This design was run with modified .lib files in place of the original ASAP7 PDK's. Gate delays, capacitances and power were changed (see the excerpt below), so these are not the results of the original ASAP7. The PDK's .lef, .gds and wire RC files are unchanged.

**config.mk**
```make
export PLATFORM = asap7
export DESIGN_NAME = ps2_host_tx
export DESIGN_NICKNAME = d
export VERILOG_FILES = /design/src/rtl/ps2_pkg.sv /design/src/rtl/ps2_line_sync.sv /design/src/rtl/ps2_host_tx.sv
export SDC_FILE = /design/constraint.sdc
export NUM_CORES = 1
export LEC_CHECK = 0
export BC_NLDM_LIB_FILES = /design/modified/asap7sc7p5t_AO_RVT_FF_nldm_211120.lib /design/modified/asap7sc7p5t_INVBUF_RVT_FF_nldm_220122.lib /design/modified/asap7sc7p5t_OA_RVT_FF_nldm_211120.lib /design/modified/asap7sc7p5t_SIMPLE_RVT_FF_nldm_211120.lib /design/modified/asap7sc7p5t_SEQ_RVT_FF_nldm_220123.lib
export CORE_AREA = 1 1 11.2 11.4
export CORNER = BC
export CTS_BUF_LIST = BUFx8_ASAP7_75t_R
export DETAILED_ROUTE_END_ITERATION = 12
export DIE_AREA = 0 0 12.2 12.4
export DONT_BUFFER_PORTS = 1
export PLACE_DENSITY_LB_ADDON = 0.15
export SYNTH_ARGS = -nofsm -noshare
export SYNTH_HDL_FRONTEND = slang
export SYNTH_SLANG_ARGS = --single-unit
export TNS_END_PERCENT = 5
```
**constraint.sdc**
```tcl
# times in ps, capacitances in fF
create_clock -name clk -period 220 [get_ports clk]
set_input_delay 55 -clock clk [delete_from_list [all_inputs] [get_ports clk]]
set_output_delay 55 -clock clk [all_outputs]
set_load 2 [all_outputs]
```
**src/rtl/ps2_pkg.sv**
```systemverilog
// Shared PS/2 definitions: transmitter states, frame geometry, parity helper
// and the host command bytes sent to the keyboard.
package ps2_pkg;

    typedef enum logic [2:0] {
        IDLE,
        INHIBIT,
        SHIFT,
        ACK,
        WAIT_IDLE
    } ps2_tx_state_t;

    // Host frame after the start bit: d0..d7, parity, stop.
    localparam int PS2_FRAME_BITS = 10;

    localparam logic [7:0] PS2_CMD_SET_LED = 8'hED;
    localparam logic [7:0] PS2_CMD_RESET   = 8'hFF;
    localparam logic [7:0] PS2_CMD_ENABLE  = 8'hF4;
    localparam logic [7:0] PS2_CMD_ECHO    = 8'hEE;

    function automatic logic odd_parity(input logic [7:0] data);
        return ~^data;
    endfunction

endpackage

```
**src/rtl/ps2_line_sync.sv**
```systemverilog
// Two-flop synchronizer for one open-drain PS/2 line plus a falling-edge
// strobe; the line idles high, so the flops reset to 1.
module ps2_line_sync (
    input  logic clk,
    input  logic reset,
    input  logic line_in,
    output logic line_sync,
    output logic line_fall
);

    logic meta_reg;
    logic sync_reg;
    logic prev_reg;

    always_ff @(posedge clk) begin
        if (reset) begin
            meta_reg <= 1'b1;
            sync_reg <= 1'b1;
            prev_reg <= 1'b1;
        end else begin
            meta_reg <= line_in;
            sync_reg <= meta_reg;
            prev_reg <= sync_reg;
        end
    end

    assign line_sync = sync_reg;
    assign line_fall = prev_reg & ~sync_reg;

endmodule

```
**src/rtl/ps2_host_tx.sv**
```systemverilog
// PS/2 host-to-device transmitter: inhibits the bus, shifts one command byte
// out on device clock edges, collects the device ACK and reports done/timeout.
module ps2_host_tx
    import ps2_pkg::*;
#(
    parameter int INHIBIT_CYCLES = 12_000,
    parameter int TIMEOUT_CYCLES = 1_500_000
) (
    input  logic       clk,
    input  logic       reset,
    input  logic       tx_valid,
    input  logic [7:0] tx_data,
    output logic       tx_ready,
    input  logic       key_clk_in,
    input  logic       key_data_in,
    output logic       key_clk_drive,
    output logic       key_data_drive,
    output logic       rx_inhibit,
    output logic       tx_done,
    output logic       tx_ack_ok,
    output logic       tx_error
);

    localparam int INH_W = $clog2(INHIBIT_CYCLES + 1);
    localparam int TMO_W = $clog2(TIMEOUT_CYCLES + 1);
    localparam logic [INH_W-1:0] INH_LAST = INH_W'(INHIBIT_CYCLES);
    localparam logic [TMO_W-1:0] TMO_LAST = TMO_W'(TIMEOUT_CYCLES);
    localparam logic [3:0]       LAST_BIT = 4'(PS2_FRAME_BITS - 1);

    // Bit 0 is the clock line, bit 1 the data line.
    logic [1:0] line_raw;
    logic [1:0] line_sync;
    logic [1:0] line_fall;
    logic       clk_sync;
    logic       data_sync;
    logic       clk_fall;
    logic       unused_data_fall;

    assign line_raw = {key_data_in, key_clk_in};

    generate
        for (genvar gi = 0; gi < 2; gi++) begin : g_sync
            ps2_line_sync u_sync (
                .clk       (clk),
                .reset     (reset),
                .line_in   (line_raw[gi]),
                .line_sync (line_sync[gi]),
                .line_fall (line_fall[gi])
            );
        end
    endgenerate

    assign clk_sync         = line_sync[0];
    assign data_sync        = line_sync[1];
    assign clk_fall         = line_fall[0];
    assign unused_data_fall = line_fall[1];

    ps2_tx_state_t             state_reg, state_next;
    logic [PS2_FRAME_BITS-1:0] frame_reg, frame_next;
    logic [3:0]                bit_idx_reg, bit_idx_next;
    logic [INH_W-1:0]          inh_cnt_reg, inh_cnt_next;
    logic [TMO_W-1:0]          tmo_cnt_reg, tmo_cnt_next;
    logic                      ack_reg, ack_next;
    logic                      clk_drive_reg, clk_drive_next;
    logic                      data_drive_reg, data_drive_next;
    logic                      ready_reg, ready_next;
    logic                      inhibit_reg, inhibit_next;
    logic                      done_reg, done_next;
    logic                      ack_ok_reg, ack_ok_next;
    logic                      error_reg, error_next;

    logic [INH_W-1:0] inh_inc;
    logic [TMO_W-1:0] tmo_inc;

    assign inh_inc = (inh_cnt_reg == INH_LAST) ? inh_cnt_reg : inh_cnt_reg + INH_W'(1);
    assign tmo_inc = (tmo_cnt_reg == TMO_LAST) ? tmo_cnt_reg : tmo_cnt_reg + TMO_W'(1);

    always_comb begin
        state_next      = state_reg;
        frame_next      = frame_reg;
        bit_idx_next    = bit_idx_reg;
        inh_cnt_next    = inh_cnt_reg;
        tmo_cnt_next    = tmo_cnt_reg;
        ack_next        = ack_reg;
        clk_drive_next  = clk_drive_reg;
        data_drive_next = data_drive_reg;
        done_next       = 1'b0;
        ack_ok_next     = 1'b0;
        error_next      = 1'b0;

        case (state_reg)
            IDLE: begin
                if (tx_valid) begin
                    frame_next     = {1'b1, odd_parity(tx_data), tx_data};
                    inh_cnt_next   = INH_W'(1);
                    clk_drive_next = 1'b1;
                    state_next     = INHIBIT;
                end
            end

            INHIBIT: begin
                if (inh_cnt_reg >= INH_LAST) begin
                    clk_drive_next  = 1'b0;
                    data_drive_next = 1'b1;
                    bit_idx_next    = '0;
                    tmo_cnt_next    = '0;
                    state_next      = SHIFT;
                end else begin
                    inh_cnt_next = inh_inc;
                end
            end

            SHIFT, ACK, WAIT_IDLE: begin
                // The done/error pulse cycle keeps the block busy so tx_ready
                // rises only in the cycle after the pulse.
                if (done_reg || error_reg) begin
                    state_next = IDLE;
                end else if (clk_fall) begin
                    tmo_cnt_next = '0;
                    if (state_reg == SHIFT) begin
                        data_drive_next = ~frame_reg[0];
                        frame_next      = {1'b0, frame_reg[PS2_FRAME_BITS-1:1]};
                        bit_idx_next    = bit_idx_reg + 4'd1;
                        if (bit_idx_reg == LAST_BIT) begin
                            state_next = ACK;
                        end
                    end else if (state_reg == ACK) begin
                        ack_next   = ~data_sync;
                        state_next = WAIT_IDLE;
                    end
                end else if (state_reg == WAIT_IDLE && clk_sync && data_sync) begin
                    done_next   = 1'b1;
                    ack_ok_next = ack_reg;
                end else if (tmo_inc == TMO_LAST) begin
                    clk_drive_next  = 1'b0;
                    data_drive_next = 1'b0;
                    error_next      = 1'b1;
                end else begin
                    tmo_cnt_next = tmo_inc;
                end
            end

            default: begin
                clk_drive_next  = 1'b0;
                data_drive_next = 1'b0;
                state_next      = IDLE;
            end
        endcase

        ready_next   = (state_next == IDLE);
        inhibit_next = (state_next != IDLE);
    end

    always_ff @(posedge clk) begin
        if (reset) begin
            state_reg      <= IDLE;
            frame_reg      <= '0;
            bit_idx_reg    <= '0;
            inh_cnt_reg    <= '0;
            tmo_cnt_reg    <= '0;
            ack_reg        <= 1'b0;
            clk_drive_reg  <= 1'b0;
            data_drive_reg <= 1'b0;
            ready_reg      <= 1'b1;
            inhibit_reg    <= 1'b0;
            done_reg       <= 1'b0;
            ack_ok_reg     <= 1'b0;
            error_reg      <= 1'b0;
        end else begin
            state_reg      <= state_next;
            frame_reg      <= frame_next;
            bit_idx_reg    <= bit_idx_next;
            inh_cnt_reg    <= inh_cnt_next;
            tmo_cnt_reg    <= tmo_cnt_next;
            ack_reg        <= ack_next;
            clk_drive_reg  <= clk_drive_next;
            data_drive_reg <= data_drive_next;
            ready_reg      <= ready_next;
            inhibit_reg    <= inhibit_next;
            done_reg       <= done_next;
            ack_ok_reg     <= ack_ok_next;
            error_reg      <= error_next;
        end
    end

    assign tx_ready       = ready_reg;
    assign rx_inhibit     = inhibit_reg;
    assign key_clk_drive  = clk_drive_reg;
    assign key_data_drive = data_drive_reg;
    assign tx_done        = done_reg;
    assign tx_ack_ok      = ack_ok_reg;
    assign tx_error       = error_reg;

endmodule

```
**asap7_excerpts/config.mk**
```make
# Excerpt of asap7/config.mk
# A value set with ?= is a default, which the design's own settings replace.
export DONT_USE_CELLS          = *x1p*_ASAP7* *xp*_ASAP7*
export DONT_USE_CELLS          += SDF* ICG*
export MIN_ROUTING_LAYER       ?= M2
export MIN_CLK_ROUTING_LAYER   ?= M4
export MAX_ROUTING_LAYER       ?= M7
```
**asap7_excerpts/tech.lef**
```lef
# Excerpt of asap7/lef/asap7_tech_1x_201209.lef
LAYER M2
  TYPE ROUTING ;
  DIRECTION HORIZONTAL ;
  WIDTH 0.018 ;
  PITCH 0.045 0.036 ;
END M2
LAYER M3
  TYPE ROUTING ;
  DIRECTION VERTICAL ;
  PITCH 0.036 ;
  WIDTH 0.018 ;
END M3
LAYER M4
  TYPE ROUTING ;
  DIRECTION HORIZONTAL ;
  PITCH 0.048 ;
  WIDTH 0.024 ;
END M4
LAYER M5
  TYPE ROUTING ;
  DIRECTION VERTICAL ;
  PITCH 0.048 ;
  WIDTH 0.024 ;
END M5
LAYER M6
  TYPE ROUTING ;
  DIRECTION HORIZONTAL ;
  PITCH 0.064 ;
  WIDTH 0.032 ;
END M6
LAYER M7
  TYPE ROUTING ;
  DIRECTION VERTICAL ;
  PITCH 0.064 ;
  WIDTH 0.032 ;
  TYPE ROUTING ;
  DIRECTION VERTICAL ;
END M7
# Excerpt of asap7/lef/asap7sc7p5t_28_R_1x_220121a.lef
SITE asap7sc7p5t
  CLASS CORE ;
  SIZE 0.054 BY 0.270 ;
END asap7sc7p5t
```
**asap7_excerpts/setRC.tcl**
```tcl
# Excerpt of asap7/setRC.tcl
# Resistance in kohm and capacitance in fF, per um of wire. Final timing uses extracted values instead.
set_layer_rc -layer M2 -resistance 4.62311E-02 -capacitance 1.84542E-01
set_layer_rc -layer M3 -resistance 3.63251E-02 -capacitance 1.53955E-01
set_layer_rc -layer M4 -resistance 2.03083E-02 -capacitance 1.89434E-01
set_layer_rc -layer M5 -resistance 1.93005E-02 -capacitance 1.71593E-01
set_layer_rc -layer M6 -resistance 1.18619E-02 -capacitance 1.76146E-01
set_layer_rc -layer M7 -resistance 1.25311E-02 -capacitance 1.47030E-01
set_wire_rc -signal -resistance 3.23151E-02 -capacitance 1.73323E-01
set_wire_rc -clock -resistance 5.13971E-02 -capacitance 1.44549E-01
```
**asap7_excerpts/modified/cells.lib**
```liberty
/* modified .lib: these are not the original PDK's values */
/* An excerpt, not the whole library; the values are the modified ones that the flow read. It holds,
   for a selection of cell families, the type with the most instances after synthesis of the first
   run. Some cells of the worst setup path after layout of the first run are included. Delay tables
   are given for some arcs of that path, cut to the rows and columns near its slews and loads. Of an
   arc's conditions, only those that set its delay on the path are kept. Further tables are
   examples, with their first few index points only. Units and nominal conditions, the same in each
   file, are given once. Other cells, attributes and tables are omitted. */
/* /design/modified/asap7sc7p5t_AO_RVT_FF_nldm_211120.lib (modified) */
library (asap7sc7p5t_AO_RVT_FF_nldm_211120) {
  delay_model : table_lookup;
  capacitive_load_unit (1,ff);
  leakage_power_unit : "1pW";
  time_unit : "1ps";
  voltage_unit : "1V";
  nom_voltage : 0.77;
  lu_table_template (delay_template_7x7_x1) {
    variable_1 : input_net_transition;
    variable_2 : total_output_net_capacitance;
  }
  cell (AO21x1_ASAP7_75t_R) {
    area : 0.08748;
    leakage_power () {
      value : 127.123;
    }
    pin (Y) {
      direction : output;
      function : "(A1 * A2) + (B)";
    }
    pin (A1) {
      direction : input;
      capacitance : 0.73781;
    }
    pin (A2) {
      direction : input;
      capacitance : 0.754666;
    }
    pin (B) {
      direction : input;
      capacitance : 0.755011;
    }
  }
  cell (AO32x1_ASAP7_75t_R) {
    area : 0.11664;
    pin (Y) {
      direction : output;
      function : "(A1 * A2 * A3) + (B1 * B2)";
      timing () {
        related_pin : "A3";
        timing_sense : positive_unate;
        timing_type : combinational;
        when : "(A1 * A2 * !B1 * !B2)";
        cell_rise (delay_template_7x7_x1) {
          index_1 ("5, 10");
          index_2 ("0.72, 1.44");
          values ( \
            "14.7159, 16.8879", \
            "15.3402, 17.5154" \
          );
        }
      }
    }
    pin (A1) {
      direction : input;
      capacitance : 0.66156;
    }
    pin (A2) {
      direction : input;
      capacitance : 0.558987;
    }
    pin (A3) {
      direction : input;
      capacitance : 0.615763;
    }
    pin (B1) {
      direction : input;
      capacitance : 0.578232;
    }
    pin (B2) {
      direction : input;
      capacitance : 0.527276;
    }
  }
}
/* /design/modified/asap7sc7p5t_INVBUF_RVT_FF_nldm_220122.lib (modified) */
library (asap7sc7p5t_INVBUF_RVT_FF_nldm_211120) {
  lu_table_template (delay_template_7x7_x1) {
    variable_1 : input_net_transition;
    variable_2 : total_output_net_capacitance;
  }
  cell (BUFx2_ASAP7_75t_R) {
    area : 0.0729;
    leakage_power () {
      value : 162.65;
    }
    pin (Y) {
      direction : output;
      function : "A";
    }
    pin (A) {
      direction : input;
      capacitance : 0.727073;
    }
  }
  cell (BUFx3_ASAP7_75t_R) {
    area : 0.08748;
    pin (Y) {
      direction : output;
      function : "A";
      timing () {
        related_pin : "A";
        timing_sense : positive_unate;
        timing_type : combinational;
        cell_rise (delay_template_7x7_x1) {
          index_1 ("40, 80");
          index_2 ("1.44, 2.88");
          values ( \
            "20.1729, 21.9736", \
            "24.9704, 26.8922" \
          );
        }
      }
    }
    pin (A) {
      direction : input;
      capacitance : 0.873826;
    }
  }
  cell (INVx1_ASAP7_75t_R) {
    area : 0.04374;
    leakage_power () {
      value : 77.9527;
    }
    pin (Y) {
      direction : output;
      function : "!A";
      timing () {
        related_pin : "A";
        timing_sense : negative_unate;
        timing_type : combinational;
        cell_rise (delay_template_7x7_x1) {
          index_1 ("5, 10");
          index_2 ("0.72, 1.44");
          values ( \
            "4.42733, 6.11076", \
            "5.68724, 7.54427" \
          );
        }
      }
    }
    pin (A) {
      direction : input;
      capacitance : 0.629019;
    }
  }
}
/* /design/modified/asap7sc7p5t_OA_RVT_FF_nldm_211120.lib (modified) */
library (asap7sc7p5t_OA_RVT_FF_nldm_211120) {
  lu_table_template (delay_template_7x7_x1) {
    variable_1 : input_net_transition;
    variable_2 : total_output_net_capacitance;
  }
  cell (OA211x2_ASAP7_75t_R) {
    area : 0.11664;
    leakage_power () {
      value : 145.028;
    }
    pin (Y) {
      direction : output;
      function : "(A1 * B * C) + (A2 * B * C)";
    }
    pin (A1) {
      direction : input;
      capacitance : 0.692692;
    }
    pin (A2) {
      direction : input;
      capacitance : 0.730136;
    }
    pin (B) {
      direction : input;
      capacitance : 0.559382;
    }
    pin (C) {
      direction : input;
      capacitance : 0.572494;
    }
  }
  cell (OAI21x1_ASAP7_75t_R) {
    area : 0.11664;
    pin (Y) {
      direction : output;
      function : "(!A1 * !A2) + (!B)";
      timing () {
        related_pin : "A1";
        timing_sense : negative_unate;
        timing_type : combinational;
        cell_rise (delay_template_7x7_x1) {
          index_1 ("5, 10");
          index_2 ("5.76, 11.52");
          values ( \
            "22.2411, 38.0036", \
            "23.8144, 39.7063" \
          );
        }
      }
    }
    pin (A1) {
      direction : input;
      capacitance : 1.58619;
    }
    pin (A2) {
      direction : input;
      capacitance : 1.38102;
    }
    pin (B) {
      direction : input;
      capacitance : 1.76498;
    }
  }
}
/* /design/modified/asap7sc7p5t_SIMPLE_RVT_FF_nldm_211120.lib (modified) */
library (asap7sc7p5t_SIMPLE_RVT_FF_nldm_250407) {
  lu_table_template (delay_template_7x7) {
    variable_1 : input_net_transition;
    variable_2 : total_output_net_capacitance;
  }
  power_lut_template (power_template_7x7) {
    variable_1 : input_transition_time;
    variable_2 : total_output_net_capacitance;
  }
  cell (AND3x1_ASAP7_75t_R) {
    area : 0.08748;
    cell_leakage_power : 159.916;
    leakage_power () {
      value : 159.916;
    }
    pin (Y) {
      direction : output;
      function : "(A * B * C)";
      timing () {
        related_pin : "A";
        timing_sense : positive_unate;
        timing_type : combinational;
        cell_rise (delay_template_7x7) {
          index_1 ("5, 10, 20");
          index_2 ("0.72, 1.44, 2.88");
          values ( \
            "16.3551, 19.0132, 23.5521", \
            "17.659, 20.3023, 24.8341", \
            "20.2435, 22.9007, 27.4469" \
          );
        }
      }
    }
    pin (A) {
      direction : input;
      capacitance : 0.542257;
    }
    pin (B) {
      direction : input;
      capacitance : 0.508331;
    }
    pin (C) {
      direction : input;
      capacitance : 0.535696;
    }
  }
  cell (NAND2x1_ASAP7_75t_R) {
    area : 0.08748;
    cell_leakage_power : 169.413;
    leakage_power () {
      value : 169.413;
    }
    pin (Y) {
      direction : output;
      function : "(!A) + (!B)";
      timing () {
        related_pin : "A";
        timing_sense : negative_unate;
        timing_type : combinational;
        cell_rise (delay_template_7x7) {
          index_1 ("5, 10");
          index_2 ("0.72, 1.44");
          values ( \
            "7.75494, 9.7572", \
            "9.39398, 11.4082" \
          );
        }
      }
      internal_power () {
        related_pin : "B";
        rise_power (power_template_7x7) {
          index_1 ("5, 10");
          index_2 ("0.72, 1.44");
          values ( \
            "0.165755, 0.181224", \
            "0.151178, 0.164599" \
          );
        }
      }
    }
    pin (A) {
      direction : input;
      capacitance : 1.01424;
    }
    pin (B) {
      direction : input;
      capacitance : 1.01572;
    }
  }
  cell (NOR2x1_ASAP7_75t_R) {
    area : 0.08748;
    cell_leakage_power : 55.9649;
    leakage_power () {
      value : 55.9649;
    }
    pin (Y) {
      direction : output;
      function : "(!A * !B)";
      timing () {
        related_pin : "A";
        timing_sense : negative_unate;
        timing_type : combinational;
        cell_rise (delay_template_7x7) {
          index_1 ("5, 10");
          index_2 ("0.72, 1.44");
          values ( \
            "5.07968, 6.49394", \
            "5.9921, 7.4515" \
          );
        }
      }
    }
    pin (A) {
      direction : input;
      capacitance : 1.10033;
    }
    pin (B) {
      direction : input;
      capacitance : 1.11523;
    }
  }
  cell (OR3x1_ASAP7_75t_R) {
    area : 0.08748;
    cell_leakage_power : 130.324;
    leakage_power () {
      value : 130.324;
    }
    pin (Y) {
      direction : output;
      function : "(A) + (B) + (C)";
      internal_power () {
        related_pin : "C";
        rise_power (power_template_7x7) {
          index_1 ("5, 10, 20");
          index_2 ("0.72, 1.44");
          values ( \
            "0.219316, 0.226493", \
            "0.213856, 0.219563", \
            "0.208734, 0.213838" \
          );
        }
      }
    }
    pin (A) {
      direction : input;
      capacitance : 0.575252;
    }
    pin (B) {
      direction : input;
      capacitance : 0.539605;
    }
    pin (C) {
      direction : input;
      capacitance : 0.568716;
    }
  }
  cell (OR4x1_ASAP7_75t_R) {
    area : 0.10206;
    pin (Y) {
      direction : output;
      function : "(A) + (B) + (C) + (D)";
      timing () {
        related_pin : "A";
        timing_sense : positive_unate;
        timing_type : combinational;
        cell_fall (delay_template_7x7) {
          index_1 ("10, 20, 40");
          index_2 ("1.44, 2.88, 5.76");
          values ( \
            "16.4019, 19.409, 24.4773", \
            "18.1239, 21.128, 26.2004", \
            "21.3101, 24.3682, 29.4979" \
          );
        }
      }
    }
    pin (A) {
      direction : input;
      capacitance : 0.578098;
    }
    pin (B) {
      direction : input;
      capacitance : 0.540008;
    }
    pin (C) {
      direction : input;
      capacitance : 0.538854;
    }
    pin (D) {
      direction : input;
      capacitance : 0.55479;
    }
  }
  cell (OR5x1_ASAP7_75t_R) {
    area : 0.11664;
    pin (Y) {
      direction : output;
      function : "(A) + (B) + (C) + (D) + (E)";
      timing () {
        related_pin : "D";
        timing_sense : positive_unate;
        timing_type : combinational;
        cell_fall (delay_template_7x7) {
          index_1 ("20, 40");
          index_2 ("2.88, 5.76");
          values ( \
            "26.8285, 32.2718", \
            "28.6508, 34.0991" \
          );
        }
      }
    }
    pin (A) {
      direction : input;
      capacitance : 0.499259;
    }
    pin (B) {
      direction : input;
      capacitance : 0.459781;
    }
    pin (C) {
      direction : input;
      capacitance : 0.458017;
    }
    pin (D) {
      direction : input;
      capacitance : 0.458374;
    }
    pin (E) {
      direction : input;
      capacitance : 0.494251;
    }
  }
  cell (XNOR2x1_ASAP7_75t_R) {
    area : 0.17496;
    pin (Y) {
      direction : output;
      function : "(A * B) + (!A * !B)";
      timing () {
        related_pin : "B";
        timing_sense : positive_unate;
        timing_type : combinational;
        when : "A";
        cell_fall (delay_template_7x7) {
          index_1 ("5, 10, 20, 40");
          index_2 ("1.44, 2.88, 5.76");
          values ( \
            "11.6328, 14.167, 18.9171", \
            "12.9685, 15.4992, 20.259", \
            "15.3418, 17.8737, 22.6499", \
            "18.7882, 21.3474, 26.1509" \
          );
        }
      }
    }
    pin (A) {
      direction : input;
      capacitance : 1.88297;
    }
    pin (B) {
      direction : input;
      capacitance : 1.90315;
    }
  }
  cell (XNOR2x2_ASAP7_75t_R) {
    area : 0.16038;
    cell_leakage_power : 356.583;
    leakage_power () {
      value : 356.583;
    }
    pin (Y) {
      direction : output;
      function : "(A * B) + (!A * !B)";
    }
    pin (A) {
      direction : input;
      capacitance : 1.21211;
    }
    pin (B) {
      direction : input;
      capacitance : 1.13606;
    }
  }
}
/* /design/modified/asap7sc7p5t_SEQ_RVT_FF_nldm_220123.lib (modified) */
library (asap7sc7p5t_SEQ_RVT_FF_nldm_220123) {
  lu_table_template (delay_template_7x7) {
    variable_1 : input_net_transition;
    variable_2 : total_output_net_capacitance;
  }
  power_lut_template (passive_power_template_7x1) {
    variable_1 : input_transition_time;
  }
  cell (DFFHQNx1_ASAP7_75t_R) {
    area : 0.2916;
    leakage_power () {
      value : 360.168;
    }
    pin (QN) {
      direction : output;
      function : "IQN";
    }
    pin (CLK) {
      direction : input;
      capacitance : 0.50113;
      internal_power () {
        when : "(!D * !QN)";
        fall_power (passive_power_template_7x1) {
          index_1 ("5, 10");
          values ( \
            "0.817531, 0.810932" \
          );
        }
      }
    }
    pin (D) {
      direction : input;
      capacitance : 0.596496;
    }
    ff (IQN,IQNN) {
      clocked_on : "CLK";
      next_state : "!D";
    }
  }
  cell (DFFHQNx2_ASAP7_75t_R) {
    area : 0.30618;
    pin (QN) {
      direction : output;
      function : "IQN";
      timing () {
        related_pin : "CLK";
        timing_sense : non_unate;
        timing_type : rising_edge;
        cell_fall (delay_template_7x7) {
          index_1 ("10, 20");
          index_2 ("2.88, 5.76, 11.52");
          values ( \
            "28.2331, 32.2779, 38.3481", \
            "29.9279, 33.9723, 40.0428" \
          );
        }
      }
    }
    pin (CLK) {
      direction : input;
      capacitance : 0.501081;
    }
    pin (D) {
      direction : input;
      capacitance : 0.596691;
    }
    ff (IQN,IQNN) {
      clocked_on : "CLK";
      next_state : "!D";
    }
  }
}
```
(results with the modified .lib)
Word level (Yosys, flattened, before mapping)
Index checks and enable logic that the tools add are counted.

Flip-flop bits (word level): 65. Output and inout port bits: 7. Logic and storage cells: 117.

$add $sub $neg: 3. $lt $le $gt $ge: 1. Equality and inequality tests: 22. Multiplexer cells: 43. Bitwise logic cells: 9. Reductions and logical operators: 21.

Operator list (number): $mux 21 (6); $eq 21x21->1 const B (2); $mux 14 (3); $pmux 21 s2 (1); $mux 10 (4); $pmux 14 s2 (1); $add 21x1->21 const B (1); $mux 3 (7); $ne 2x2->1 const B (10); $pmux 10 s2 (1); $reduce_and 5->1 (4); $mux 4 (4); $add 14x1->14 const B (1); $eq 14x14->1 const B (1); $ge 14x14->1 const B (1); $mux 1 (12); $ne 3x3->1 const B (4); $reduce_and 6->1 (2); $reduce_or 5->1 (2); $pmux 3 s3 (1); $not 1->1 (8); $pmux 4 s2 (1); $reduce_xnor 8->1 (1); $eq 3x2->1 const B (2); other kinds (14) (19).

Longest topological paths before layout
Gate-level depths: netlist of the first run.

Word-level depth: 8. Depth in mapped cells: 11. Depth with buffers taken out: 9.

Hierarchy
A second synthesis of the first run with hierarchy kept.

Cell total of the unflattened synthesis: 454. Area, all modules: 57.751 um^2.

Modules (own cells, without submodules): ps2_host_tx (times used 1, cells each 436, area an instance 54.660 um^2, sequential area each 17.496 um^2); ps2_line_sync (times used 2, cells each 9, area an instance 1.545 um^2, sequential area each 0.875 um^2).

Worst setup path after synthesis of the first run
Ideal clock, no wire load.

Kind: reg-to-reg. Start: register tmo_cnt_reg[1]. End: register tmo_cnt_reg[12]. Setup time: 4.9 ps. Arrival time: 221.7 ps. Required time: 215.1 ps. Setup slack: -6.6 ps. Stages on the path, launching flop included: 12. Buffers on the path: 3. Path through: DFFHQNx1 > BUFx6f > OR3x2 > BUFx6f > OR5x1 > OA21x2 > OR5x1 > OR4x1 > AND3x2 > BUFx6f > AND2x4 > AO32x1.

Word-level cells in the longest chain between the ends: 7.

RTL lines: from (decl) (RTL line ps2_host_tx.sv:62) `logic [TMO_W-1:0] tmo_cnt_reg, tmo_cnt_next;`; from (signal assigned) (RTL line ps2_host_tx.sv:174) `tmo_cnt_reg <= tmo_cnt_next;`; $add 21x1->21 or $eq 21x21->1 (tied branches) (RTL line ps2_host_tx.sv:76) `assign tmo_inc = (tmo_cnt_reg == TMO_LAST) ? tmo_cnt_reg : tmo_cnt_reg + TMO_W'(1);`; $mux 21 (*) (RTL line ps2_host_tx.sv:76); branches (longest 5 deep; another with $eq 21x21->1).

Mark *: on every way between the ends. The select of a mux whose other input is x is not followed. A chain may end at the register's enable or synchronous reset.

Worst setup path in the final report of the first run
Start: register tmo_cnt_reg[3]. End: register tmo_cnt_reg[0].

Word-level cells in the longest chain between the ends: 7.

RTL lines (RTL line): branches (longest 1 deep; another with $add 21x1->21); $mux 21 (*) (ps2_host_tx.sv:76); branches (longest 5 deep; another with $eq 21x21->1).

Marks and branches as above.

The excerpt's cells in the synthesized netlist of the first run
Instances and area: DFFHQNx1 (number 65, total area 18.954 um^2); NAND2x1 (number 41, total area 3.587 um^2); INVx1 (number 39, total area 1.706 um^2); OR3x1 (number 30, total area 2.624 um^2); AO21x1 (number 25, total area 2.187 um^2); OR4x1 (number 19, total area 1.939 um^2); BUFx2 (number 17, total area 1.239 um^2); NOR2x1 (number 16, total area 1.400 um^2); XNOR2x2 (number 15, total area 2.406 um^2); AND3x1 (number 15, total area 1.312 um^2); OA211x2 (number 14, total area 1.633 um^2); OR5x1 (number 13, total area 1.516 um^2); OAI21x1 (number 9, total area 1.050 um^2); AO32x1 (number 6, total area 0.700 um^2); BUFx3 (number 3, total area 0.262 um^2); XNOR2x1 (number 1, total area 0.175 um^2); other types (23) (number 96, total area 12.568 um^2); total (number 424, total area 55.258 um^2).

Cell delays on the worst setup path of the routed design of the first run
With extracted wires. A load is pins plus wire; the timer also models wire resistance, so a delay can differ from the table's value at that load.

Kind: reg-to-reg. Launch clock arrival: 43.5 ps.

Arcs: DFFHQNx2 (timing arc CLK -> QN, edge in and out rise -> fall, wire delay to the input 0.0 ps, slew at the input 12.1 ps, load capacitance 5.25 fF, cell delay 31.6 ps, arrival at the output 75.0 ps); OR4x1 (timing arc A -> Y, edge in and out fall -> fall, wire delay to the input 0.8 ps, slew at the input 18.0 ps, load capacitance 4.83 fF, cell delay 23.8 ps, arrival at the output 99.7 ps); OR5x1 (timing arc D -> Y, edge in and out fall -> fall, wire delay to the input 0.7 ps, slew at the input 20.8 ps, load capacitance 3.07 fF, cell delay 27.1 ps, arrival at the output 127.5 ps); XNOR2x1 (timing arc B -> Y, edge in and out fall -> fall, wire delay to the input 0.4 ps, slew at the input 15.6 ps, load capacitance 3.11 fF, cell delay 17.1 ps, arrival at the output 145.0 ps); OR5x1 (timing arc B -> Y, edge in and out fall -> fall, wire delay to the input 0.3 ps, slew at the input 16.8 ps, load capacitance 2.96 fF, cell delay 24.6 ps, arrival at the output 169.8 ps); OR4x1 (timing arc A -> Y, edge in and out fall -> fall, wire delay to the input 0.2 ps, slew at the input 15.1 ps, load capacitance 1.61 fF, cell delay 17.6 ps, arrival at the output 187.6 ps); OAI21x1 (timing arc A1 -> Y, edge in and out fall -> rise, wire delay to the input 0.1 ps, slew at the input 9.5 ps, load capacitance 8.09 fF, cell delay 29.8 ps, arrival at the output 217.5 ps); BUFx3 (timing arc A -> Y, edge in and out rise -> rise, wire delay to the input 0.5 ps, slew at the input 57.6 ps, load capacitance 1.37 fF, cell delay 22.2 ps, arrival at the output 240.2 ps); AO32x1 (timing arc A3 -> Y, edge in and out rise -> rise, wire delay to the input 0.1 ps, slew at the input 8.1 ps, load capacitance 0.88 fF, cell delay 15.6 ps, arrival at the output 255.8 ps).

Arrival time: 255.9 ps. Required time: 257.9 ps. Setup slack: 2.0 ps.

(results with the modified .lib)
==> results of run 1 <==
final timing paths:
| path | endpoint | slack [ps] | depth (start not counted) |
|---|---|---|---|
| max | tmo_cnt_reg[0]$_SDFFE_PP0P_ | 2 | 8 |
| min | g_sync[1].u_sync.meta_reg$_SDFF_PP1_ | 13 | 1 |
| max reg2reg | tmo_cnt_reg[0]$_SDFFE_PP0P_ | 2 | 8 |
| min reg2reg | g_sync[1].u_sync.line_sync$_SDFF_PP1_ | 20 | 1 |
power groups by stage:
stage          registers, W  clock network [W]  logic [W]
6_report           0.000528           0.000339  0.0000816
3_5_place_dp       0.000544                  0  0.0000807
3_3_place_gp       0.000543                  0  0.0000803
4_1_cts            0.000528           0.000342  0.0000813
5_1_grt            0.000528           0.000355  0.0000860
2_1_floorplan      0.000543                  0  0.0000779
what timing repair did:
item                       4_1_cts  5_1_grt
gates resized for setup          0        2
setup buffers                    0        1
hold endpoints to repair         0        0
setup endpoints to repair        0        5
metrics by stage:
stage / instances / power (W) / hold slack, ps / setup TNS [ps]
4_1_cts: 515 / 0.000951 / 12.0 / 0
5_1_grt: 516 / 0.000969 / 10.8 / -5.56
3_5_place_dp: 499 / 0.000624 / 21.3 / 0
3_3_place_gp: 499 / 0.000624 / 21.3 / 0
2_1_floorplan: 424 / 0.000621 / 20.4 / -4.35
6_report: 516 / 0.000948 / 12.7 / 0
kinds of logic after synthesis:
group                  after synthesis  synth area share, %
AO/OA/AOI/OAI                      104                 23.4
buffers and inverters               63                 6.70
XOR/XNOR                            18                 5.25
flip-flops                          65                 34.3
AND/OR/NAND/NOR                    174                 30.4
synth_stat cells (2+ instances only):
cell type / count
BUFx2: 17
BUFx6f: 3
AND2x2: 11
NOR2x1: 16
OA21x2: 13
NOR3x1: 6
NAND2x1: 41
DFFHQNx1: 65
XOR2x2: 2
AO32x1: 6
BUFx3: 3
AOI211x1: 11
NAND3x1: 4
OAI21x1: 9
AO211x2: 2
OAI22x1: 4
AOI21x1: 11
OR5x1: 13
XNOR2x2: 15
OR2x2: 13
INVx1: 39
OR4x1: 19
OR3x1: 30
OA31x2: 5
AO21x1: 25
OA211x2: 14
AND3x1: 15
layout make-up:
cell class	count	area, um^2	area share, %
Sequential cell	65	19.0	31.7
Clock inverter	6	0.510	0.853
Multi-Input combinational cell	296	32.6	54.5
Inverter	40	1.76	2.95
Timing Repair Buffer	23	2.01	3.36
Tap cell	76	2.22	3.70
Clock buffer	10	1.75	2.92
worst max-delay path, cell delays in order, from the launching register on:
cell and delay (ps):
DFFHQNx2 32, OR4x1 24, OR5x1 27, XNOR2x1 17
OR5x1 25, OR4x1 18, OAI21x1 30, BUFx3 22
AO32x1 16
per-layer routing:
layer	vias up	share of wire [%]
M6	0	0
M7	-	0
M4	29	7.0
M3	183	50
M1	1530	-
M2	2093	39
M5	0	2.9
==> flow_summary.yaml, run 1 <==
yosys:
  synth-seq-area-share_pct: 34.3
  yosys.cell_types.count: 39
  yosysWarnings: 1
  synth_top_cell_area_share_pct: 34.3
  netlist_area_um2: 55.3
  ys_ff_latch: 65
  synth.avg_cell_area_um2: 0.130
  ys.flop_type: "DFFHQNx1"
  async_flop_share_pct: 0
  syn_inst: 424
  yosys.area.top_type: "DFFHQNx1"
  synth_nets: 437
  synth_area_leaders: "DFFHQNx1, NAND2x1, OR3x1, XNOR2x2, AO21x1"
sta:
  finalHoldViolCount: 0
  min_period_ps: 218
  rsz0062_at_grt: "yes"
  fin_crit_sh_pct: 99.1
  fmax_mhz: 4590
  worst_pin_slew_ps: 67.6
  setup_ws_ps: 2.00
  maxSlewHeadroom_pct: 78.9
  finalClockSkew_ps: 2.55
  drv_slew: 0
  setup_viol: 0
global_routing:
  use_m2_pct: 18.8
  m3_usage_pct: 17.7
  grt_overflow_total: 0
  grt_pass1_wl_um: 1670
  grt_pass1_vias: 3630
  grtUsageTotal_pct: 8.56
  grt_max_degree: 39
  grtUsagem4_pct: 2.37
  busiest_layer: "M2"
layout:
  fin_nets: 448
  drive_gt1_share_pct: 27.7
  largest_reg_flops: 21
  diodes: 0
  final_cell_area_um2: 59.8
  fill_cells: 566
  syn2layout_area_growth_pct: 8.29
  fin_util_pct: 57.4
  final_common_cell: "DFFHQNx1"
  layout_common_cells: "DFFHQNx1, NAND2x1, INVx1"
detailed_routing:
  ant_nets: 0
  drtIter0Drc: 73
  first_pass_iters: 4
  wl_m4_um: 70
  routedWlPerCell_um: 1.94
  wl_m3_um: 506
  wl_um: 1000
  route.detailed.drc: 0
  wl_m2_um: 395
  viasPerCell: 7.43
  vias: 3835
floorplan:
  initial_utilization_pct: 53.1
  die_w_um: 12.2
  rows: 38
  ioPinCount: 20
  die_h_um: 12.4
  die_area_um2: 151
  core_area_um2: 104
min_path:
  hold_start: "key_data_in"
  hold_class: "input pin to register"
clocking:
  cts_made_buffers: 9
  htreeDepth: 3
  clkTransAtPathRegs_ps: 12
  clock_latency_ps: 44
  cts_tree: "done"
  cts.sinks: 65
  cts_hold_buf: 0
  cts-root-buf: "BUFx8"
  clk_path_buf_depth: 2
power:
  pwr-share-seq_pct: 55.7
  p_switching_w: 0.000246
  leakage_nw: 75.7
  power.density_nw_per_um2: 15800
  p_int_w: 0.000702
  combPwrFrac_pct: 8.6
  switching_share_pct: 25.9
  vdd_drop_max_uv: 5150
  p_clk_share_pct: 35.7
job:
  cap_violations: 0
placed_design:
  place_area_um2: 57.5
  gp_congestion: 0.542
  hpwlAfterDp_um: 741
  portBuffers: 0
  pre_cts_ws_ps: 5.96
critical_path:
  cp.required_ps: 258
  crit_type: "register to register"
  cp_max_fo: 7
  crit_path_start: "tmo_cnt_reg[3]$_SDFFE_PP0P_"
  arrival_ps: 256
  cp-start-kind: "register"
  endpoint_kind: "register"
  timing.rr.start: "tmo_cnt_reg[3]$_SDFFE_PP0P_"
status:
  status: "finished clean"
Note: power is estimated with default switching activity, not from simulation.
==> run 2, diff against run 1 <==
--- a/config.mk
+++ b/config.mk
@@ -6,11 +6,11 @@
 export NUM_CORES = 1
 export LEC_CHECK = 0
 export BC_NLDM_LIB_FILES = /design/modified/asap7sc7p5t_AO_RVT_FF_nldm_211120.lib /design/modified/asap7sc7p5t_INVBUF_RVT_FF_nldm_220122.lib /design/modified/asap7sc7p5t_OA_RVT_FF_nldm_211120.lib /design/modified/asap7sc7p5t_SIMPLE_RVT_FF_nldm_211120.lib /design/modified/asap7sc7p5t_SEQ_RVT_FF_nldm_220123.lib
-export CORE_AREA = 1 1 11.2 11.4
+export CORE_AREA = 1 1 12.2 12.4
 export CORNER = BC
 export CTS_BUF_LIST = BUFx8_ASAP7_75t_R
 export DETAILED_ROUTE_END_ITERATION = 12
-export DIE_AREA = 0 0 12.2 12.4
+export DIE_AREA = 0 0 13.2 13.4
 export DONT_BUFFER_PORTS = 1
 export PLACE_DENSITY_LB_ADDON = 0.15
 export SYNTH_ARGS = -nofsm -noshare
(results with the modified .lib)
==> run 2 against run 1 <==
  * Die area rose by 17%
  * Clock power is 8.6% lower
  * Clock skew rose by 0.19 ps
  * Count of clock-buffer cells in the layout down 1
  * Sequential power about the same
  * Design area rose by 2.1%
  * Core utilization down 7.8 points
  * First-iteration DRC count grew 56%
  * Sequential share of layout area is 0.62 points lower
  * Highest routed layer unchanged
==> flow_summary.yaml, run 2 (synthesized netlist as in run 1, its figures left out) <==
clocking:
  cts.sinks: 65
  cts_made_buffers: 9
  cts_hold_buf: 0
  clk_path_buf_depth: 2
  htreeDepth: 3
  clkTransAtPathRegs_ps: 12
  cts-root-buf: "BUFx8"
  clock_latency_ps: 44
  cts_tree: "done"
sta:
  setup_viol: 0
  setup_ws_ps: 1.32
  totalNegativeSetupSlack_ps: 0
  drv_slew: 0
  finalHoldViolCount: 0
  finalClockSkew_ps: 2.73
  fin_crit_sh_pct: 99.4
  min_period_ps: 219
  fmax_mhz: 4570
  maxSlewHeadroom_pct: 79.3
  worst_pin_slew_ps: 66.4
  rsz0062_at_grt: "yes"
detailed_routing:
  routedWlPerCell_um: 1.93
  wl_um: 1030
  vias: 3864
  route.detailed.drc: 0
  drtIter0Drc: 114
  first_pass_iters: 3
  viasPerCell: 7.24
  ant_nets: 0
placed_design:
  portBuffers: 0
  pre_cts_ws_ps: 5.73
  hpwlAfterDp_um: 746
  gp_congestion: 0.520
power:
  leakage_nw: 79.6
  power.density_nw_per_um2: 15100
  vdd_drop_max_uv: 6250
global_routing:
  grt_pass1_wl_um: 1670
  grt_max_degree: 39
  grt_overflow_total: 0
  grt_pass1_vias: 3554
  grtUsageTotal_pct: 7.28
floorplan:
  die_area_um2: 177
  ioPinCount: 20
  die_w_um: 13.2
  die_h_um: 13.4
  core_area_um2: 123
  initial_utilization_pct: 44.9
  rows: 41
layout:
  drive_gt1_share_pct: 30.1
  final_common_cell: "DFFHQNx1"
  syn2layout_area_growth_pct: 10.6
  diodes: 0
  largest_reg_flops: 21
  fin_util_pct: 49.6
  fin_nets: 461
  layout_common_cells: "DFFHQNx1, NAND2x1, INVx1"
  fill_cells: 611
critical_path:
  crit_type: "register to register"
  cp_max_fo: 5
  endpoint_kind: "register"
  cp.required_ps: 259
  cp-start-kind: "register"
  arrival_ps: 258
job:
  cap_violations: 0
min_path:
  hold_class: "input pin to register"
status:
  status: "finished clean"
## run 2: cell count changes in the layout (fill, tap and decap cells not counted), moves of 2 or more
cell,delta
DFFHQNx2,+2
DFFHQNx1,-2
BUFx6f,+3
BUFx3,+10
## run 2: through the flow
stage	area, um^2	total power (W)	hold WS, ps	cells
4_1_cts	59.9	0.000925	11.4	523
3_3_place_gp	57.9	0.000625	20.8	508
6_report	61.1	0.000922	12.5	534
5_1_grt	61.1	0.000946	10.4	534
3_5_place_dp	57.9	0.000625	20.8	508
2_1_floorplan	55.3	0.000621	20.4	424
## run 2: critical path, cell delays in order, from the launching register on
cell and delay, ps:
DFFHQNx1 31, BUFx6f 16, NAND2x1 6, OR5x1 22
OA21x2 21, OR5x1 24, OR4x1 18, OAI21x1 28
BUFx6f 21, AO21x1 10, AO32x1 15
## run 2: what timing repair did
item | 4_1_cts | 5_1_grt
gates resized for setup | 0 | 7
setup buffers | 0 | 11
endpoints found under the setup margin | 0 | 5
## run 2: area by class of cell
type	instances	area, um^2	area share [%]
Clock buffer	9	1.57	2.58
Tap cell	82	2.39	3.91
Timing Repair Buffer	36	3.32	5.44
Clock inverter	6	0.437	0.716
Sequential cell	65	19.0	31.1
Inverter	40	1.76	2.89
Multi-Input combinational cell	296	32.6	53.4
## run 2: final timing paths
kind / cells past startpoint / slack, ps / endpoint / startpoint
setup / recovery: 10 / 1 / tmo_cnt_reg[10]$_SDFFE_PP0P_ / tmo_cnt_reg[7]$_SDFFE_PP0P_
hold / removal: 1 / 12 / g_sync[1].u_sync.meta_reg$_SDFF_PP1_ / key_data_in
setup reg to reg: 10 / 1 / tmo_cnt_reg[10]$_SDFFE_PP0P_ / tmo_cnt_reg[7]$_SDFFE_PP0P_
hold reg to reg: 1 / 20 / g_sync[1].u_sync.line_sync$_SDFF_PP1_ / g_sync[1].u_sync.meta_reg$_SDFF_PP1_
## run 2: metal layers
metal,track usage [%],wire length [um],vias to the layer above
M7,0,0,-
M6,0,0,0
M5,2.09,27,0
M4,2.74,68,26
M3,15.4,527,153
M2,15.2,406,2131
M1,-,-,1554
## run 2: report_power, final
group	switching (W)	total, W	leakage, nW	internal (W)
logic	0.0000477	0.0000841	51.0	0.0000363
clock network	0.000177	0.000310	3.26	0.000133
registers	0.00000918	0.000528	25.3	0.000519
